--- src/rtl/fir_tap_line.sv ---
// Tapped delay line holding the last DEPTH samples for the FIR datapath.
// Each stage is a per-tap register cell. Fill tracking and a tap-select read port sit alongside the chain.

module fir_tap_cell #(
  parameter int WIDTH = 16
) (
  input  logic             clk,
  input  logic             rst,
  input  logic             flush,
  input  logic             shift_en,
  input  logic [WIDTH-1:0] d,
  output logic [WIDTH-1:0] q
);

  always_ff @(posedge clk or negedge rst) begin
    if (!rst)          q <= '0;
    else if (flush)    q <= '0;
    else if (shift_en) q <= d;
  end

endmodule

module fir_tap_line #(
  parameter int WIDTH = 16,
  parameter int DEPTH = 8,
  parameter int SEL_W = $clog2(DEPTH),
  parameter int CNT_W = $clog2(DEPTH + 1)
) (
  input  logic                   clk,
  input  logic                   rst,
  input  logic                   shift_en,
  input  logic                   flush,
  input  logic [WIDTH-1:0]       data_in,
  output logic [WIDTH*DEPTH-1:0] taps_out,
  input  logic [SEL_W-1:0]       tap_sel,
  output logic [WIDTH-1:0]       tap_out,
  output logic [CNT_W-1:0]       fill_count,
  output logic                   full,
  output logic                   shifted
);

  logic [WIDTH-1:0] tap [DEPTH];

  // Tap 0 takes the new sample. Every later tap takes its predecessor.
  for (genvar k = 0; k < DEPTH; k++) begin : g_tap
    logic [WIDTH-1:0] d;
    if (k == 0) begin : g_head
      assign d = data_in;
    end else begin : g_link
      assign d = tap[k-1];
    end

    fir_tap_cell #(.WIDTH(WIDTH)) u_cell (
      .clk      (clk),
      .rst      (rst),
      .flush    (flush),
      .shift_en (shift_en),
      .d        (d),
      .q        (tap[k])
    );

    assign taps_out[k*WIDTH +: WIDTH] = tap[k];
  end

  // Any tap_sel value that matches no tap reads as 0. This covers DEPTH values that are not a power of two.
  always_comb begin
    tap_out = '0;
    for (int k = 0; k < DEPTH; k++)
      if (tap_sel == SEL_W'(k)) tap_out = tap[k];
  end

  assign full = (fill_count == CNT_W'(DEPTH));

  always_ff @(posedge clk or negedge rst) begin
    if (!rst) begin
      fill_count <= '0;
      shifted    <= 1'b0;
    end else if (flush) begin
      fill_count <= '0;
      shifted    <= 1'b0;
    end else begin
      shifted <= shift_en;
      if (shift_en && !full) fill_count <= fill_count + CNT_W'(1);
    end
  end

endmodule

--- config.mk ---
export PLATFORM = ihp-sg13g2
export DESIGN_NAME = fir_tap_line
export DESIGN_NICKNAME = d
export VERILOG_FILES = /design/src/rtl/fir_tap_line.sv
export SDC_FILE = /design/constraint.sdc
export NUM_CORES = 1
export LEC_CHECK = 0
export BUFFER_PORTS_ARGS = -buffer_cell sg13g2_buf_1
export CAP_MARGIN = 20
export CORE_UTILIZATION = 55
export DETAILED_ROUTE_END_ITERATION = 6
export PLACE_DENSITY = 0.82
export SLEW_MARGIN = 20
export SYNTH_ARGS = -nofsm -noshare
export SYNTH_HDL_FRONTEND = slang
export SYNTH_HIERARCHICAL = 1
export SYNTH_SLANG_ARGS = --single-unit
--- constraint.sdc ---
create_clock -name clk -period 0.8 [get_ports clk]
set_input_delay 0 -clock clk [delete_from_list [all_inputs] [get_ports clk]]
set_output_delay 0 -clock clk [all_outputs]
set_load 0.1 [all_outputs]
==> results of run 1 <==
## state kept, by name, indices dropped and copies added, names as in the netlist
signal and count:
g_tap.u_cell/q 128, fill_count 4, shifted 1
## report_power, final
part           total [mW]  switching, mW  internal [mW]
combinational        2.17           1.24          0.933
sequential           9.26         0.0922           9.17
clock                9.01           3.02           6.00
## area by class of cell
cell class | count | area (um2)
Clock inverter | 5 | 27.2
Multi-Input combinational cell | 530 | 5590
Fill cell | 134 | 361
Inverter | 1 | 10.9
Timing Repair Buffer | 449 | 8810
Sequential cell | 133 | 6760
Clock buffer | 52 | 1530
## per-layer routing
metal / global-route usage (%) / share of wire, %
Metal2: 41.0 / 43
Metal3: 22.1 / 37
Metal4: 3.28 / 19
Metal5: 0 / 0.81
## worst max path at each step
stage                                startpoint               endpoint  slack (ns)  cells after the start
after global placement               tap_sel[0]             tap_out[0]       -0.13                      7
after floorplan                   fill_count[3]          fill_count[0]       -0.64                      4
after detailed placement               shift_en  g_tap[4].u_cell/q[10]       -0.18                      8
after CTS                 g_tap[0].u_cell/q[15]            tap_out[15]       -0.40                      4
final                     g_tap[7].u_cell/q[10]            tap_out[10]       -0.46                      5
after global routing       g_tap[6].u_cell/q[7]             tap_out[7]       -0.52                      5
## cell usage in the layout (no fill, tap or decap)
cell / count
a21o_1: 1
a21oi_1: 53
a21oi_2: 81
a221oi_1: 6
a22oi_1: 25
and2_1: 3
and3_1: 1
buf_1: 124
buf_16: 95
buf_2: 60
buf_4: 58
buf_8: 146
dfrbpq_1: 1
dfrbpq_2: 132
dlygate4sd3_1: 18
inv_1: 5
inv_4: 1
mux2_1: 23
mux2_2: 3
mux4_1: 6
nand2_1: 132
nand2_2: 11
nand2b_1: 142
nand2b_2: 3
nand3_1: 4
nand4_1: 8
nor2_1: 6
nor2b_1: 8
nor2b_2: 3
nor4_2: 1
o21ai_1: 2
or2_1: 4
or2_2: 1
xnor2_1: 1
xor2_1: 2
## repair_timing
item / 4_1_cts / 5_1_grt
resized for setup: 282 / 243
endpoints found under the setup margin: 143 / 116
endpoints found under the hold margin: 37 / 0
setup buffers: 57 / 45
pin swaps: 20 / 17
hold buffers: 18 / 0
## worst max-delay path, cell delays in order (launching register included)
cell and delay [ns]:
dfrbpq_2 0.23, a22oi_1 0.12, nand2b_1 0.12, nand4_1 0.16, buf_2 0.15, buf_16 0.10
## through the flow
step	worst slack, ns	cell area, um2	TNS (ns)	hold slack (ns)	std cells
after floorplan	-0.643	13200	-6.28	0.0527	710
after global placement	-0.134	15700	-1.12	0.167	1001
after detailed placement	-0.183	15800	-2.64	0.170	1005
after CTS	-0.399	19900	-4.73	0.0258	1137
after global routing	-0.517	22700	-7.95	0.0534	1170
final	-0.462	22700	-6.21	0.0597	1170
## cells by family (layout without fill, tap and decap cells)
logic type	count (synthesis)	count (layout)
AOI/OAI and AO/OA	168	168
buffers and inverters	47	507
muxes	32	32
DFF	133	133
and+or+nand+nor	327	327
xor gates and xnor gates	3	3
==> flow_summary.yaml, run 1 <==
clocking:
  cts_root_buf: "buf_8"
  clock_latency_ns: 0.38
  cts_tree: "built"
  htree_levels: 5
  cts-buffers-inserted: 49
  clk_path_buf_depth: 3
  clk_pin_slew_ns: 0.03
  cts_num_sinks: 133
sta:
  worst_pin_slew_ns: 0.296
  worst_slack_ns: -0.462
  finalSetupViolations: 28
  grt_setup_unrepaired: "true"
  fin_skew_ns: 0.0147
  min_period_ns: 1.26
  hold_viol_final: 0
  slew_viol_final: 0
  max_slew_margin_pct: 88.2
  fmax_mhz: 792
  drv_fanout: 1
  fin_crit_sh_pct: 158
drt:
  drcViolationCount: 0
  vias_per_cell: 7.74
  first_pass_iters: 5
  wl_metal2_mm: 25.5
  wl_metal3_mm: 21.7
  ant_nets: 0
  routed_wirelength_mm: 59.2
  vias: 9059
  drt-initial-drc-count: 1437
  post_drt_wl_per_cell_um: 50.6
  wl_metal4_mm: 11.5
critical_path:
  cp_max_fo: 3
  cp-start-kind: "register"
  reg2reg_to: "fill_count[0]"
  r2r_slack_ns: -0.03
  endpoint_kind: "primary output"
  rr_worst_depth: 6
  required_ns: 0.80
  critPathKind: "register to primary output"
  r2r-start: "fill_count[3]"
  arrival_ns: 1.26
run_status:
  status: "complete, but fails checks"
  violations: "max-fanout violations, negative setup slack"
yosys:
  mappedNetlistArea_mm2: 0.0129
  synth-xor-area-share_pct: 0.337
  ys_types: 28
  netlist_instances: 710
  synth_warnings: 11
  synth_top_area_share_pct: 50.4
  yosysSeqAreaShare_pct: 50.4
  synth_common_cells: "nand2b_1, nand2_1, dfrbpq_1"
  synthFlopType: "dfrbpq_1"
  synth_comb_area_leader: "simple AND/OR/NAND/NOR gates"
  syn_area_per_cell_um2: 18.2
  synth-compound-area-share_pct: 15.8
  synth_top_area_cell: "dfrbpq_1"
  synth_most_common_cell: "nand2b_1"
  synthSimpleGateAreaFrac_pct: 21.1
  synth_area_leaders: "dfrbpq_1, nand2b_1, a21oi_2, nand2_1, buf_8"
  muxShareOfSynthArea_pct: 5.42
  ys_seq_elements: 133
  syn-num-nets: 733
grt:
  overflow: 0
  grt_pass1_wl_mm: 63.1
  antenna_found_initial: 0
  grt_usage_pct: 15.9
  grt_max_degree: 17
  grt_pass1_vias: 7560
finish:
  n_antenna_cell: 0
  final_util_pct: 98.4
  fin_nets: 1187
  area_growth_pct: 75.8
  layout-drive-gt1-share_pct: 50.9
min_path:
  min_to: "fill_count[3]"
  hp-start: "shift_en"
  hp-class: "primary input to register"
  hold-path-cell-count: 5
die:
  tap_cells: 0
  boundaryPins: 173
  start_util_pct: 56.0
  row_count: 40
  die_w_um: 188
  die_area_mm2: 0.0355
  die_y_um: 188
  coreArea_mm2: 0.0231
power:
  total_power_mw: 20.4
  powerDensity_mw_per_mm2: 900
  vdd_drop_max_uv: 29800
  cellLeakagePower_nw: 453
placement:
  dpl.hpwl_mm: 24.3
  io_buffers: 172
  gp_congestion: 0.543
flow_run:
  drv_cap: 0
Power figures use the tool's default switching activity.
==> run 2, diff against run 1 <==
==> constraint.sdc (replaced) <==
create_clock -name clk -period 0.8 [get_ports clk]
set_input_delay 0.08 -clock clk [delete_from_list [all_inputs] [get_ports clk]]
set_output_delay 0.08 -clock clk [all_outputs]
set_load 0.1 [all_outputs]
==> flow_summary.yaml, run 2 <==
yosys:
  syn_area_per_cell_um2: 18.2
  synth_common_cells: "nand2b_1, nand2_1, dfrbpq_1"
  syn-num-nets: 733
  synth_top_area_share_pct: 50.4
  mappedNetlistArea_mm2: 0.0129
  yosysSeqAreaShare_pct: 50.4
  synth_warnings: 11
  synth_area_leaders: "dfrbpq_1, nand2b_1, a21oi_2, nand2_1, buf_8"
  synth_most_common_cell: "nand2b_1"
  synthFlopType: "dfrbpq_1"
  netlist_instances: 710
  ys_types: 28
  synth_top_area_cell: "dfrbpq_1"
  ys_seq_elements: 133
placement:
  gp_congestion: 0.544
  dpl.hpwl_mm: 25.7
  io_buffers: 172
die:
  start_util_pct: 56.0
  boundaryPins: 173
  die_w_um: 188
  die_y_um: 188
  row_count: 40
clocking:
  clk_path_buf_depth: 3
  cts_num_sinks: 133
  cts-buffers-inserted: 49
  htree_levels: 5
  cts_root_buf: "buf_8"
  post-cts-setup-buffers: 76
  cts-resized-gates: 472
  cts_hold_buffers: 16
run_status:
  error: "[ERROR DPL-0038] Utilization greater than 100%, impossible to legalize"
  stop_stage: "clock tree synthesis (4_1_cts)"
  status: "did not finish"
-- run 2: cell counts after synthesis --
Identical to the previous run, type by type.
-- run 2: cells by family after synthesis --
logic type / count (synthesis) / share of synthesized area, %
multiplexers: 32 / 5.42
flip-flops: 133 / 50.4
XOR/XNOR: 3 / 0.337
AO/OA/AOI/OAI: 168 / 15.8
buffers and inverters: 47 / 6.94
AND/OR/NAND/NOR: 327 / 21.1
-- run 2: per-stage QoR --
stage          setup slack (ns)  cells  TNS [ns]  cell area, um2  hold WS, ns
3_5_place_dp             -0.335   1026     -6.11           17000        0.255
3_3_place_gp             -0.308   1023     -3.69           17000        0.249
2_1_floorplan            -0.643    710     -7.63           13200        0.133
==> run 3, diff against run 2 <==
--- a/config.mk
+++ b/config.mk
@@ -7,9 +7,9 @@
 export LEC_CHECK = 0
 export BUFFER_PORTS_ARGS = -buffer_cell sg13g2_buf_1
 export CAP_MARGIN = 20
-export CORE_UTILIZATION = 55
+export CORE_UTILIZATION = 40
 export DETAILED_ROUTE_END_ITERATION = 6
-export PLACE_DENSITY = 0.82
+export PLACE_DENSITY_LB_ADDON = 0.15
 export SLEW_MARGIN = 20
 export SYNTH_ARGS = -nofsm -noshare
 export SYNTH_HDL_FRONTEND = slang
==> flow_summary.yaml, run 3 (synthesis gave the netlist of run 1 again) <==
run_status:
  status: "complete, but fails checks"
  violations: "max-fanout violations, negative setup slack"
critical_path:
  r2r_slack_ns: -0.07
  startpoint: "g_tap[5].u_cell/q[15]"
  rr_worst_depth: 6
  r2r-start: "fill_count[3]"
  critPathKind: "register to primary output"
  required_ns: 0.72
  cp-start-kind: "register"
  worstPathCellList: "a22oi_1, or2_1, nand4_1, buf_2, buf_16"
  arrival_ns: 1.23
  path_buf_inv: 2
  cp.depth: 5
  crit_family: "simple AND/OR/NAND/NOR gates"
  endpoint_kind: "primary output"
  reg2reg_to: "fill_count[0]"
  cp_max_fo: 2
  slowest_stage: "dfrbpq_2"
  cpPeakStageDelay_ns: 0.20
min_path:
  min_to: "g_tap[0].u_cell/q[15]"
  hp-class: "primary input to register"
  hp-start: "shift_en"
  hold-path-cell-count: 4
sta:
  finalSetupViolations: 131
  max_slew_margin_pct: 88.9
  worst_slack_ns: -0.511
  fin_crit_sh_pct: 164
  grt_setup_unrepaired: "true"
  fin_skew_ns: 0.0131
  worst_pin_slew_ns: 0.279
  hold_viol_final: 0
  min_period_ns: 1.31
  whs_ns: 0.0227
  slew_viol_final: 0
  drv_fanout: 1
  fmax_mhz: 763
clocking:
  cts_root_buf: "buf_8"
  cts-buffers-inserted: 49
  cts_num_sinks: 133
  clk_path_buf_depth: 3
  cts_tree: "built"
  clk_pin_slew_ns: 0.03
  htree_levels: 5
  clock_latency_ns: 0.38
power:
  switching_power_mw: 3.83
  vdd_drop_max_uv: 15800
  p_seq_share_pct: 45.8
  intPower_mw: 16.3
  p_sw_share_pct: 19.0
  cellLeakagePower_nw: 820
  powerDensity_mw_per_mm2: 781
  total_power_mw: 20.2
  pwr-share-clk_pct: 42.6
  combinationalPowerShare_pct: 11.6
finish:
  fin_area_mm2: 0.0258
  area_growth_pct: 99.9
  n_antenna_cell: 0
  reg_top3: "g_tap.u_cell/q: 128 flops, fill_count: 4 flops, shifted: 1 flops"
  final_common_cell: "buf_8"
  fin_nets: 1278
  regMostFlops: "g_tap.u_cell/q"
  mostFrequentLayoutCells: "buf_8, buf_1, nand2b_1"
  largest_reg_flops: 128
  final_cells: 1260
  layout-drive-gt1-share_pct: 50.3
die:
  die_w_um: 215
  die_y_um: 215
  die_area_mm2: 0.0461
  start_util_pct: 40.6
  tap_cells: 0
  row_count: 47
  coreArea_mm2: 0.0318
  boundaryPins: 173
drt:
  vias: 7774
  wl_metal3_mm: 18.4
  wl_metal2_mm: 23.8
  routed_wirelength_mm: 45.0
  ant_nets: 0
  wl_metal4_mm: 2.73
  first_pass_iters: 5
  vias_per_cell: 6.17
  drcViolationCount: 0
  drt-initial-drc-count: 537
  post_drt_wl_per_cell_um: 35.7
placement:
  place_inst: 1065
  io_buffers: 172
  dpl.hpwl_mm: 27.9
  gp_congestion: 0.525
  place_area_mm2: 0.0173
flow_run:
  drv_cap: 0
grt:
  grt_usage_pct: 12.0
  grt_pass1_vias: 7525
  antenna_found_initial: 0
  grt_pass1_wl_mm: 60.5
  grt_max_degree: 17
  overflow: 0
[run 3: worst max path at each step]
stage / end
after floorplan: fill_count[0]
final: tap_out[15]
after CTS: tap_out[4]
after global placement: tap_out[4]
after detailed placement: fill_count[2]
after global routing: tap_out[15]
[run 3: metal layers]
metal,track usage (%),share of wire (%),vias to the layer above
Metal5,0,0.029,-
Metal4,0.882,6.1,6
Metal3,18.3,41,381
Metal2,30.2,53,3743
Metal1,-,-,3644
[run 3: worst register-to-register path, delay by kind of cell, from the launching register on]
| family | cells | stage delay [ns] |
|---|---|---|
| compound gates | 1 | 0.06 |
| simple gates | 2 | 0.26 |
| buf+inv | 3 | 0.21 |
| flops | 1 | 0.21 |
[run 3: layout make-up]
| type | instances | area (um2) |
|---|---|---|
| timing repair buffer | 540 | 12000 |
| sequential | 133 | 6760 |
| fill | 1007 | 5970 |
| multi-input combinational | 530 | 5570 |
| clock buffer | 51 | 1520 |
| clock inverter | 5 | 27.2 |
| inverter | 1 | 10.9 |
[run 3: timing repair]
item                                    4_1_cts  5_1_grt
hold endpoints to repair                     16        0
setup buffers                                70      125
pin swaps                                    15       19
endpoints found under the setup margin      228      175
gates resized for setup                     507      244
hold buffers                                 16        0
[run 3: through the flow]
step,TNS [ns],setup WS (ns),utilization (%)
after global routing,-16.96,-0.569,81.2
after floorplan,-7.63,-0.643,-
final,-8.85,-0.511,81.2
after detailed placement,-61.65,-0.746,54.5
after global placement,-5.57,-0.357,54.4
after CTS,-10.41,-0.452,77.8
[run 3: power groups by stage]
stage                     clock [mW]  combinational, mW  sequential (mW)
after detailed placement           0               1.75             9.30
final                           8.59               2.34             9.24
after floorplan                    0              0.710             9.62
after CTS                       8.47               2.20             9.25
after global routing            8.94               2.43             9.25
after global placement             0               1.73             9.30
==> run 4, diff against run 3 <==
==> constraint.sdc (replaced) <==
create_clock -name clk -period 1.3 [get_ports clk]
set_input_delay 0.13 -clock clk [delete_from_list [all_inputs] [get_ports clk]]
set_output_delay 0.13 -clock clk [all_outputs]
set_load 0.1 [all_outputs]
==> flow_summary.yaml, run 4 (synthesis gave the netlist of run 1 again) <==
sta:
  grt_setup_unrepaired: "true"
  drv_fanout: 1
  fmax_mhz: 731
  fin_crit_sh_pct: 105
  whs_ns: 0.0204
  setup_tns_ns: -0.0884
  min_period_ns: 1.37
  slew_viol_final: 0
  worst_pin_slew_ns: 0.476
  hold_viol_final: 0
  fin_skew_ns: 0.00624
  worst_slack_ns: -0.0685
  finalSetupViolations: 2
  max_slew_margin_pct: 81.0
power:
  cellLeakagePower_nw: 1050
  vdd_drop_max_uv: 15200
  powerDensity_mw_per_mm2: 701
  total_power_mw: 11.8
grt:
  antenna_found_initial: 0
  gr-max-usage-layer: "Metal2"
  metal4_usage_pct: 0.00959
  overflow: 0
  grt_pass1_vias: 6424
  grt_usage_pct: 9.41
  grt_pass1_wl_mm: 48.4
  grtUsagemetal3_pct: 15.9
  use_metal2_pct: 22.3
  grt_max_degree: 17
finish:
  final_cells: 1059
  layout-drive-gt1-share_pct: 24.8
  reg_top3: "g_tap.u_cell/q: 128 flops, fill_count: 4 flops, shifted: 1 flops"
  area_growth_pct: 30.3
  fin_area_mm2: 0.0168
  n_antenna_cell: 0
  mostFrequentLayoutCells: "buf_1, nand2b_1, nand2_1"
  fin_nets: 1075
  final_common_cell: "buf_1"
  largest_reg_flops: 128
  regMostFlops: "g_tap.u_cell/q"
  final_util_pct: 53.0
drt:
  ant_nets: 0
  vias: 6205
  post_drt_wl_per_cell_um: 30.9
  drcViolationCount: 0
  first_pass_iters: 4
  drt-initial-drc-count: 319
  routed_wirelength_mm: 32.7
  vias_per_cell: 5.86
critical_path:
  cp-start-kind: "register"
  endpoint_kind: "primary output"
  arrival_ns: 1.24
  worstPathCellList: "mux2_1, a221oi_1, nand3_1, buf_8"
  slowest_stage: "nand3_1"
  path_buf_inv: 1
  crit_family: "simple AND/OR/NAND/NOR gates"
  critPathKind: "register to primary output"
  cpPeakStageDelay_ns: 0.23
  rr_worst_depth: 4
  required_ns: 1.17
  cp_max_fo: 2
  cp.depth: 4
die:
  boundaryPins: 173
  coreArea_mm2: 0.0318
  die_area_mm2: 0.0461
  tap_cells: 0
  die_y_um: 215
  row_count: 47
  die_w_um: 215
  start_util_pct: 40.6
min_path:
  hp-class: "primary input to async pin"
clocking:
  htree_levels: 5
  clk_path_buf_depth: 3
  clk_pin_slew_ns: 0.02
  cts_root_buf: "buf_8"
  clock_latency_ns: 0.37
  cts-buffers-inserted: 49
  cts_num_sinks: 133
  cts_tree: "built"
flow_run:
  drv_cap: 0
run_status:
  violations: "max-fanout violations, negative setup slack"
  status: "complete, but fails checks"
placement:
  dpl.hpwl_mm: 26.1
  io_buffers: 172
  place_ws_ns: 0.0120
  place_inst: 964
  place_area_mm2: 0.0148
  gp_congestion: 0.523
-- run 4: layout make-up --
cell class	instances	area, um2
clock buffers	53	1530
clock inverters	5	27.2
fillers	1794	15000
inverters	1	5.44
multi-input cells	530	5540
flip-flops and latches	133	6650
repair buffers	337	3090
-- run 4: timing repair --
action / in CTS / in global routing
endpoints found under the setup margin: 3 / 11
pin swaps: 4 / 9
hold buffers: 17 / 0
gates resized for setup: 0 / 7
setup buffers: 2 / 18
hold endpoints to repair: 17 / 0
-- run 4: routing by layer --
metal   up-vias  wire, um
Metal4        5       807
Metal5        -        12
Metal3      115     15300
Metal1     3221         -
Metal2     2864     16600
-- run 4: worst paths after layout --
| check | from | endpoint | slack [ns] |
|---|---|---|---|
| min in group clk | shift_en | g_tap[0].u_cell/q[11] | 0.14 |
| max in group asynchronous | rst | g_tap[0].u_cell/q[6] | 0.74 |
| worst min register to register | g_tap[1].u_cell/q[0] | g_tap[2].u_cell/q[0] | 0.30 |
| worst max register to register | fill_count[3] | fill_count[0] | 0.62 |
| worst min-delay path | rst | g_tap[7].u_cell/q[3] | 0.02 |
| worst max-delay path | g_tap[6].u_cell/q[7] | tap_out[7] | -0.07 |
-- run 4: worst reg2reg max path, stage by stage, from the launching register on --
cell	delay, ns
dfrbpq_2	0.18
inv_1	0.06
nor4_2	0.16
o21ai_1	0.10
nor2b_1	0.08
-- run 4: power breakdown --
group          total [mW]  switching [mW]  internal, mW
clock network        5.22            1.53          3.69
logic               0.908           0.580         0.328
registers            5.68          0.0439          5.63
